==> src/rtl/rr_arb_pkg.sv <==
// Shared definitions for the round-robin encode arbiter.
//   N, IDXW     : requester count and encoded index width
//   IDLE, GRANT : FSM state encodings (legacy-compatible localparams)
//   rotr()      : rotate a request vector right by the round-robin pointer
package rr_arb_pkg;

  localparam int N    = 8;
  localparam int IDXW = 3;

  localparam logic [0:0] IDLE  = 1'b0;
  localparam logic [0:0] GRANT = 1'b1;

  // Rotating right by ptr places requester ptr at bit 0, so a plain
  // lowest-index priority encoder then searches upward from ptr with wrap.
  function automatic logic [N-1:0] rotr(input logic [N-1:0] v,
                                        input logic [IDXW-1:0] s);
    logic [2*N-1:0] dbl;
    dbl = {v, v} >> s;
    return dbl[N-1:0];
  endfunction

endpackage

==> src/rtl/prio_enc8.sv <==
// Combinational 8-to-3 lowest-index priority encoder.
//   req_in : 8-bit input vector
//   idx    : index of the lowest set bit (0 when none set)
//   any    : at least one bit of req_in is set
module prio_enc8
  import rr_arb_pkg::*;
(
  input  logic [N-1:0]    req_in,
  input  logic            unused_tie,
  output logic [IDXW-1:0] idx,
  output logic            any
);

  // Scan from the top down so the lowest set bit is the last one written.
  always_comb begin
    idx = '0;
    any = |req_in;
    for (int i = N - 1; i >= 0; i--) begin
      if (req_in[i]) idx = IDXW'(i);
    end
  end

  logic unused_ok;
  assign unused_ok = unused_tie;

endmodule

==> src/rtl/rr_encode_arbiter.sv <==
// 8-requester round-robin arbiter with one-hot and encoded grant outputs.
// A grant is held until the owner pulses done, drops its request, or the
// hold limit MAX_HOLD expires (MAX_HOLD=0 disables the limit). One IDLE
// cycle always separates consecutive grants. CNTW must satisfy
// 2**CNTW > MAX_HOLD.
//   clk     : system clock, rising edge
//   rst_n   : asynchronous active-low reset
//   req     : request vector, bit i = requester i
//   done    : owner release pulse, only looked at while granting
//   gnt     : one-hot grant, zero when idle
//   gnt_idx : encoded owner index, zero when idle
//   gnt_vld : a grant is active
//   timeout : one-cycle pulse when the hold limit alone revoked a grant
module rr_encode_arbiter
  import rr_arb_pkg::*;
#(
  parameter int MAX_HOLD = 15,
  parameter int CNTW     = 4
) (
  input  logic            clk,
  input  logic            rst_n,
  input  logic [N-1:0]    req,
  input  logic            done,
  output logic [N-1:0]    gnt,
  output logic [IDXW-1:0] gnt_idx,
  output logic            gnt_vld,
  output logic            timeout
);

  localparam logic [CNTW-1:0] LIMIT_CNT = CNTW'((MAX_HOLD > 0) ? (MAX_HOLD - 1) : 0);
  localparam logic            LIMIT_EN  = (MAX_HOLD != 0);

  logic [0:0]      state;
  logic [IDXW-1:0] ptr;
  logic [CNTW-1:0] hold_cnt;

  logic [N-1:0]    rot_req;
  logic [IDXW-1:0] rot_idx;
  logic            rot_any;
  logic [IDXW-1:0] winner;

  logic            owner_req;
  logic            limit_hit;
  logic            rel;
  logic            limit_only;

  assign rot_req = rotr(req, ptr);

  prio_enc8 u_enc (
    .req_in     (rot_req),
    .unused_tie (1'b0),
    .idx        (rot_idx),
    .any        (rot_any)
  );

  // Undo the rotation; the 3-bit add wraps modulo 8 on its own.
  assign winner = rot_idx + ptr;

  // Release decode for the current owner. The timeout pulse is reserved
  // for the case where the limit is the only reason the grant ends.
  always_comb begin
    owner_req  = req[gnt_idx];
    limit_hit  = LIMIT_EN && (hold_cnt == LIMIT_CNT);
    rel        = done || !owner_req || limit_hit;
    limit_only = limit_hit && !done && owner_req;
  end

  // FSM, pointer, hold counter and registered outputs. Requests from other
  // agents are not looked at while granting, so ownership only changes by
  // way of IDLE.
  always_ff @(posedge clk or negedge rst_n) begin
    if (!rst_n) begin
      state    <= IDLE;
      ptr      <= '0;
      hold_cnt <= '0;
      gnt      <= '0;
      gnt_idx  <= '0;
      gnt_vld  <= 1'b0;
      timeout  <= 1'b0;
    end else begin
      timeout <= 1'b0;
      if (state == IDLE) begin
        if (rot_any) begin
          state    <= GRANT;
          gnt      <= N'(1) << winner;
          gnt_idx  <= winner;
          gnt_vld  <= 1'b1;
          hold_cnt <= '0;
        end
      end else begin
        if (rel) begin
          state    <= IDLE;
          gnt      <= '0;
          gnt_idx  <= '0;
          gnt_vld  <= 1'b0;
          ptr      <= gnt_idx + IDXW'(1);
          timeout  <= limit_only;
        end else if (hold_cnt != {CNTW{1'b1}}) begin
          hold_cnt <= hold_cnt + CNTW'(1);
        end
      end
    end
  end

endmodule

==> config.mk <==
export PLATFORM = ihp-sg13g2
export DESIGN_NAME = rr_encode_arbiter
export DESIGN_NICKNAME = d
export VERILOG_FILES = /design/src/rtl/rr_arb_pkg.sv /design/src/rtl/prio_enc8.sv /design/src/rtl/rr_encode_arbiter.sv
export SDC_FILE = /design/constraint.sdc
export NUM_CORES = 1
export LEC_CHECK = 0
export ABC_AREA = 0
export BUFFER_PORTS_ARGS = -buffer_cell sg13g2_buf_2
export CAP_MARGIN = 20
export CORE_AREA = 20 20 99 102
export CTS_CLUSTER_SIZE = 8
export DETAILED_ROUTE_END_ITERATION = 16
export DIE_AREA = 0 0 119 122
export PLACE_DENSITY_LB_ADDON = 0.08
export SLEW_MARGIN = 10
export SYNTH_ARGS = -nofsm -noshare
export SYNTH_HDL_FRONTEND = slang
export SYNTH_SLANG_ARGS = --single-unit
==> constraint.sdc <==
create_clock -name clk -period 1.39 [get_ports clk]
set_input_delay 0 -clock clk [delete_from_list [all_inputs] [get_ports clk]]
set_output_delay 0 -clock clk [all_outputs]
set_load 0.01 [all_outputs]
# Yosys cells after proc, flatten, opt, wreduce, memory -nomap -nowiden
# Cells that the tools add are included.
# totals
ff_bits	21
input_bits	11
output_inout_bits	13
word_cells	57
# classes
n_addsub	3
n_lt_le_gt_ge	1
n_eq_ne	5
n_shift	2
muxes	28
n_reduce_logical	11
# ops
op	count
$mux W3	11
$mux W8	3
$mux W4	4
$shr A16 B3 Y8	1
$mux W1	9
$reduce_or A8 Y1	1
$shl A1 B3 Y8 const A	1
$add A4 B1 Y4 const B	1
$eq A4 B4 Y1 const B	1
$lt A3 B4 Y1 const B	1
$ne A2 B1 Y1 const B	2
$ne A4 B4 Y1 const B	1
$reduce_and A2 Y1	2
$add A3 B1 Y3 const B	1
$add A3 B3 Y3	1
$bmux W1 S3	1
$reduce_and A3 Y1	1
$logic_and A1 B1 Y1	2
$logic_not A1 Y1	2
$logic_or A1 B1 Y1	2
$ne A2 B2 Y1 const B	1
$reduce_bool A2 Y1	1

# Depth between registers and ports, before layout
# Gate-level depths: netlist of the first run.
# depth
depth_word	13
ltp_mapped	11
mapped_depth_nobuf	8

# Modules after synthesis
# From an unflattened synthesis of the first run, not the netlist that was laid out.
# unflattened
hier_cells	157
hier_area_um2	2641.7
# modules_own_cells
module	instances	cells_per_inst	area_per_inst_um2	seq_area_each_um2
rr_encode_arbiter	1	141	2487.5	1028.8
prio_enc8	1	16	154.2	0.0

# Worst setup path after synthesis of the first run
# Ideal clock, no wire load.
# synth_path
path_kind	register to register
startpoint	reg ptr[1]
endpoint	reg gnt_idx[1]
setup_ps	126
arrival_ps	1335
t_required_ps	1264
setup_slack_ps	-70
stages_incl_launch_ff	11
path_buffers	2
synth_period_minus_slack_ps	1460
path_cell_list	dfrbpq_1 -> buf_8 -> mux2_1 -> buf_2 -> mux2_1 -> o21ai_1 -> o21ai_1 -> a22oi_1 -> xnor2_1 -> xnor2_1 -> o21ai_1
# synth_via
elab_chain_len	12
elab_cells_between_ends	15
classes_between	1 x add/sub; 1 x shift; 10 x mux; 3 x reduce/logical
# synth_lines
item	line_no	rtl
start, declared	rr_encode_arbiter.sv:34	logic [IDXW-1:0] ptr;
start signal, assigned	rr_encode_arbiter.sv:96	ptr <= gnt_idx + IDXW'(1);
$shr A16 B3 Y8	rr_arb_pkg.sv:18	dbl = {v, v} >> s;
$mux W3 (8 in series)	prio_enc8.sv:19	if (req_in[i]) idx = IDXW'(i);
$add A3 B3 Y3	rr_encode_arbiter.sv:57	assign winner = rot_idx + ptr;
$mux W3	rr_encode_arbiter.sv:83	if (rot_any) begin
$mux W3	rr_encode_arbiter.sv:82	if (state == IDLE) begin
end signal, assigned	rr_encode_arbiter.sv:86	gnt_idx <= winner;
end, declared	rr_encode_arbiter.sv:25	output logic [IDXW-1:0] gnt_idx,
# Several ways; a longest one is shown, not always the timed one. The select of a mux whose other input is x is not followed.
# A chain may end at the register's enable or synchronous reset.

# Worst setup path in the final report of the first run
# Ends and elaborated chain as after synthesis.

==> impl_metrics.yaml, run 1 <==
flow_run:
  cap_violations: 0
logic_synthesis:
  ys_seq_area_share_pct: 32.3
  synth_cells: 221
  synth_warnings: 1
  synth_comb_area_leader: "simple AND/OR/NAND/NOR gates"
  syn_area_per_cell_um2: 14.4
  yosys.area.top_type: "dfrbpq_1"
  yosys-top-cells-area: "dfrbpq_1 32%, mux4_1 8.4%, o21ai_1 7.1%"
  ys_types: 29
  synth_nets: 232
  synthMuxAreaShare_pct: 14.1
  synth-compound-area-share_pct: 13.8
  yosys.area_share.simple_pct: 32.3
  synth-xor-area-share_pct: 1.82
  synth_seq_cells: 21
  synth_top_area_share_pct: 32.3
  synth_area_mm2: 0.00318
grt:
  grt_pass1_vias: 1934
  grt_pass1_wl_um: 11800
  antenna_found_initial: 0
  grt-ovfl-total: 0
  grt_max_degree: 9
  grt_use_total_pct: 7.10
clock_tree:
  clockBufferDepth: 2
  cts-root-buf: "buf_4"
  clk_latency_ns: 0.19
  cts_tree: "done"
  cts_max_level: 2
  cts_sinks: 21
  numCtsBuffers: 5
  clk_pin_slew_ns: 0.05
die:
  num_rows: 20
  die_y_um: 122
  tapCellCount: 0
  start_util_pct: 53.5
  die_area_mm2: 0.0145
  die_w_um: 119
  ios: 24
  fp.coreArea_mm2: 0.00595
timing:
  fin_setup_tns_ns: -1.55
  period_share_pct: 113
  holdWs_ns: 0.0337
  hold_viol: 0
  fin_ws_ns: -0.180
  final.setup_skew_ns: 0.00251
  layout_min_cycle_time_ns: 1.57
  finalSetupViolCount: 11
  drv_fanout: 0
  grt_setup_unrepaired: "true"
  finalMaxSlewViolations: 0
  slew_headroom_pct: 90.8
  max_freq_mhz: 637
  worst_pin_slew_ns: 0.231
worst_setup_path:
  worstSetupStartpointType: "register"
  cp_cell_sequence: "buf_4 > mux4_1 > nand2_1 > nand3b_1 > o21ai_1 > nand2_2 > buf_2 > xnor2_1 > o21ai_1"
  crit_slowest_cell: "dfrbpq_2"
  cp_top_family: "simple AND/OR/NAND/NOR gates"
  cp_common_cell: "o21ai_1"
  cp_num_buf_inv: 2
  crit_path_max_incr_delay_ns: 0.23
  cp_data_arrival_time_ns: 1.63
  critical_path_class: "reg -> reg"
  endpoint_kind: "register"
  worst_ep_required_time_ns: 1.45
  cp_max_fo: 7
route:
  num_vias: 1980
  dr.pass1.iters: 4
  wl_um: 7360
  post_drt_via_cell_ratio: 6.39
  drcViolationCount: 0
  final_antenna_net_count: 0
  drt_iter0_markers: 79
  wl_per_cell_um: 23.7
cells_and_area:
  layout_common_cells: "49 x buf_1, 36 x buf_2, 25 x o21ai_1"
  antenna_cells: 0
  regArea_mm2: 0.00103
  final_common_cell: "buf_1"
  final_nets: 320
  drive_above_1_share_pct: 25.5
  fin_area_mm2: 0.00411
  syn2layout_area_growth_pct: 29.2
  multiInputGateArea_mm2: 0.00211
  fillers: 306
placed_design:
  port_buffers: 23
  placed_area_mm2: 0.00377
  gp_congestion: 0.495
  post-dp-hpwl_um: 5580
pwr:
  power_density_mw_per_mm2: 1010
  power_leakage_nw: 139
  peakVddDrop_v: 0.00966
outcome:
  status: "finished with violations"
  violations: "setup timing"
min_path:
  hold_path.class: "in -> async"
==> worst reg2reg max path, stage by stage, from the launching register on <==
cell and delay [ns]:
dfrbpq_2 0.23, buf_4 0.13, mux4_1 0.23, nand2_1 0.04
nand3b_1 0.13, o21ai_1 0.15, nand2_2 0.15, buf_2 0.12
xnor2_1 0.12, o21ai_1 0.13
==> state kept, by name, summed over array words and instances, names as in the netlist <==
signal and count:
state 1, gnt_vld 1, hold_cnt 4, ptr 3, gnt 8, timeout 1
gnt_idx 3
==> repair_timing <==
item / CTS / global route
hold buffers: 0 / 0
gates resized for setup: 14 / 18
setup buffers: 9 / 5
setup endpoints to repair: 16 / 15
pin swaps: 10 / 21
==> per-layer routing <==
layer   GRT usage (%)  wire length, um
Metal5              0                4
Metal4         0.0684              361
Metal3           10.2             3090
Metal2           19.5             3910
==> per-stage QoR <==
stage | instances | power, mW | worst slack [ns] | util (%)
after floorplan | 221 | 2.81 | -0.0456 | -
after global placement | 289 | 3.51 | -0.167 | 63.4
after CTS | 305 | 4.04 | -0.150 | 67.3
after global routing | 310 | 4.43 | -0.258 | 69.1
final | 310 | 4.17 | -0.180 | 69.1
after detailed placement | 289 | 3.58 | -0.213 | 63.4
==> where the power goes <==
part / internal (mW) / switching (mW)
registers: 1.14 / 0.143
logic: 1.33 / 1.27
clock network: 0.139 / 0.145
==> Yosys cell counts <==
cell type	count
nand2_1	27
buf_8	3
o21ai_1	25
nor2_1	20
or2_1	4
nand4_1	1
nor4_1	10
nor3_1	10
or3_1	2
mux2_1	10
a221oi_1	1
and3_1	2
nand3b_1	7
and4_1	1
buf_2	3
inv_1	7
xor2_1	1
or4_1	1
nand3_1	12
dfrbpq_1	21
buf_1	6
xnor2_1	3
a22oi_1	5
mux4_1	7
nand2b_1	4
a21oi_1	9
nor2b_1	8
a21o_1	5
and2_1	6
==> kinds of logic (layout without fill, tap and decap cells) <==
| kind of cell | Yosys count | after routing |
|---|---|---|
| and+or+nand+nor | 115 | 115 |
| AOI/OAI and AO/OA | 45 | 45 |
| DFF | 21 | 21 |
| buffers and inverters | 19 | 108 |
| muxes | 17 | 17 |
| xor gates and xnor gates | 4 | 4 |
==> cell type report <==
class	count	share of cell area (%)
clock inverter	3	0.397
multi-input combinational	181	51.3
inverter	7	0.926
timing repair buffer	93	20.5
clock buffer	5	1.76
sequential	21	25.1
==> path summary, 6_finish.rpt <==
path / start / end / cells past startpoint / slack [ns]
max in group asynchronous: rst_n / gnt[4] / 2 / 1.06
worst min-delay path: rst_n / gnt_vld / 1 / 0.03
min in group clk: done / timeout / 4 / 0.08
worst min register to register: gnt[7] / gnt[7] / 2 / 0.28
worst max-delay path: ptr[1] / gnt_idx[1] / 9 / -0.18
worst max register to register: ptr[1] / gnt_idx[1] / 9 / -0.18
Power figures use the tool's default switching activity.
==> run 2: changes to the inputs <==
--- a/config.mk
+++ b/config.mk
@@ -5,14 +5,15 @@
 export SDC_FILE = /design/constraint.sdc
 export NUM_CORES = 1
 export LEC_CHECK = 0
-export ABC_AREA = 0
+export ABC_AREA = 1
 export BUFFER_PORTS_ARGS = -buffer_cell sg13g2_buf_2
 export CAP_MARGIN = 20
-export CORE_AREA = 20 20 99 102
+export CORE_AREA = 20 20 94 97
 export CTS_CLUSTER_SIZE = 8
 export DETAILED_ROUTE_END_ITERATION = 16
-export DIE_AREA = 0 0 119 122
+export DIE_AREA = 0 0 114 117
 export PLACE_DENSITY_LB_ADDON = 0.08
+export SKIP_CTS_REPAIR_TIMING = 1
 export SLEW_MARGIN = 10
 export SYNTH_ARGS = -nofsm -noshare
 export SYNTH_HDL_FRONTEND = slang
==> run 2 against run 1 <==
- the flow still finishes with violations (setup timing)
- count of clock-buffer cells in the layout did not move
- first-iteration DRC count up 5.1%
- critical path depth rose by 8
- utilization is 0.90 points lower
- non-clock buffer count shrank 17
- sequential power hardly changed
- total power shrank 7.8%
- register-to-register slack lost 0.02 ns
- clock power up 2%
- global-route usage shrank 1.2 points
- routed wire length fell by 23%
- critical path type unchanged
==> impl_metrics.yaml, run 2 <==
timing:
  finalSetupViolCount: 16
  period_share_pct: 114
  finalMaxSlewViolations: 0
  max_freq_mhz: 629
  fin_ws_ns: -0.201
  grt_setup_unrepaired: "true"
  hold_viol: 0
  slew_headroom_pct: 90.4
  fin_setup_tns_ns: -2.44
  layout_min_cycle_time_ns: 1.59
  final.setup_skew_ns: 0.00302
  drv_fanout: 0
  worst_pin_slew_ns: 0.241
cells_and_area:
  antenna_cells: 0
  top_regs: "gnt x8, hold_cnt x4"
  fillers: 280
  multiInputGateArea_mm2: 0.00164
  drive_above_1_share_pct: 33.9
  syn2layout_area_growth_pct: 30.5
  top_register: "gnt"
  final_nets: 314
  layout_common_cells: "48 x nand2_2, 47 x nand2_1, 43 x buf_1"
  largest_reg_flops: 8
  final_common_cell: "nand2_2"
  stdcell_count: 304
  regArea_mm2: 0.00103
grt:
  grt_use_total_pct: 5.93
  grt_pass1_vias: 1598
  antenna_found_initial: 0
  grt-ovfl-total: 0
  grt_pass1_wl_um: 8820
  grt_max_degree: 9
logic_synthesis:
  synth_nets: 235
  synth_common_cells: "83 x nand2_1, 30 x nand3_1, 21 x dfrbpq_1, 21 x inv_1, 12 x nand2_2"
  ys_types: 26
  syn_area_per_cell_um2: 12.3
  yosys-top-cells-area: "dfrbpq_1 37%, nand2_1 22%, nand3_1 9.9%"
  synth.most_common_cell: "nand2_1"
  synth_area_mm2: 0.00276
  synth_warnings: 1
  synthFlopType: "dfrbpq_1"
  synth_seq_cells: 21
  yosys.area.top_type: "dfrbpq_1"
  ys_seq_area_share_pct: 37.3
  synth_cells: 224
  synth_top_area_share_pct: 37.3
worst_setup_path:
  crit_path_max_incr_delay_ns: 0.22
  worst_ep_required_time_ns: 1.47
  crit_start: "ptr[0]"
  worstSetupStartpointType: "register"
  cp_common_cell: "nand2_2"
  timing.rr.end: "gnt_idx[2]"
  cp_top_family: "simple AND/OR/NAND/NOR gates"
  cp_max_fo: 8
  cp_data_arrival_time_ns: 1.67
  reg2reg_depth: 17
  cp_cell_sequence: "buf_8 > nand2_2 > nand3_1 > nand2_1 > nand2_1 > and2_2 > nor2_2 > nand2_2 > nand2_2 > xnor2_1 > nand3_1 > buf_4 > nand2_2 > nand2_2 > nand2_2 > nand2_1 > nand2_1"
  r2r_setup_slack_ns: -0.20
  endpoint_kind: "register"
  r2r_start: "ptr[0]"
  cp_num_buf_inv: 2
  crit_slowest_cell: "dfrbpq_2"
  critical_path_class: "reg -> reg"
clock_tree:
  clk_latency_ns: 0.19
  numCtsBuffers: 5
  clockBufferDepth: 2
  cts_tree: "done"
  cts_sinks: 21
  cts_max_level: 2
  clk_pin_slew_ns: 0.05
  cts-root-buf: "buf_4"
pwr:
  power_mw: 3.84
  power_density_mw_per_mm2: 1070
  power_leakage_nw: 125
  peakVddDrop_v: 0.0172
die:
  die_y_um: 117
  fp.coreArea_mm2: 0.00527
  start_util_pct: 52.3
  ios: 24
  num_rows: 19
  tapCellCount: 0
  die_area_mm2: 0.0133
  die_w_um: 114
route:
  wl_um: 5650
  final_antenna_net_count: 0
  num_vias: 1614
  drt_iter0_markers: 83
  post_drt_via_cell_ratio: 5.31
  metal4_length_um: 175
  metal3_length_um: 2330
  wl_metal2_um: 3140
  dr.pass1.iters: 4
  wl_per_cell_um: 18.6
  drcViolationCount: 0
outcome:
  violations: "setup timing"
  status: "finished with violations"
placed_design:
  gp_congestion: 0.496
  post-dp-hpwl_um: 4350
  port_buffers: 23
  dp.cells: 289
flow_run:
  cap_violations: 0
min_path:
  hold_path.class: "in -> async"
## run 2: layout make-up
type                            instances  area share (%)
Clock inverter                          3           0.454
Sequential cell                        21            28.6
Multi-Input combinational cell        174            45.7
Timing Repair Buffer                   76            19.1
Clock buffer                            5            2.02
Inverter                               25            4.14
## run 2: cells by family after synthesis
family                 synth area share, %
AND/OR/NAND/NOR                       43.7
buffers and inverters                 8.68
AO/OA/AOI/OAI                         8.09
flip-flops                            37.3
XOR/XNOR                              1.58
multiplexers                         0.658
## run 2: worst max path at each step
stage,end,slack [ns],cells after the start
floorplan,gnt_idx[2],-0.02,16
global placement,gnt[6],-0.17,18
detailed placement,gnt[6],-0.20,19
CTS,gnt[7],-0.22,20
global route,gnt_idx[2],-0.32,17
finish,gnt_idx[2],-0.20,17
## run 2: layer usage
metal | GRT usage, % | share of wire (%)
Metal3 | 9.54 | 41
Metal2 | 14.7 | 56
Metal4 | 0 | 3.1
Metal5 | 0 | 0
## run 2: through the flow
stage,setup WS (ns),area (um2),util [%],hold slack (ns)
4_1_cts,-0.215,3400,64.5,0.0281
3_5_place_dp,-0.198,3310,62.8,0.229
6_report,-0.201,3600,68.2,0.0298
5_1_grt,-0.315,3600,68.2,0.0268
3_3_place_gp,-0.166,3310,62.8,0.230
2_1_floorplan,-0.0162,2790,-,0.0970
## run 2: report_power, final
group	internal (mW)	switching, mW	total (mW)
registers	1.14	0.110	1.25
clock network	0.139	0.149	0.289
logic	1.00	1.30	2.30
total	2.29	1.56	3.84
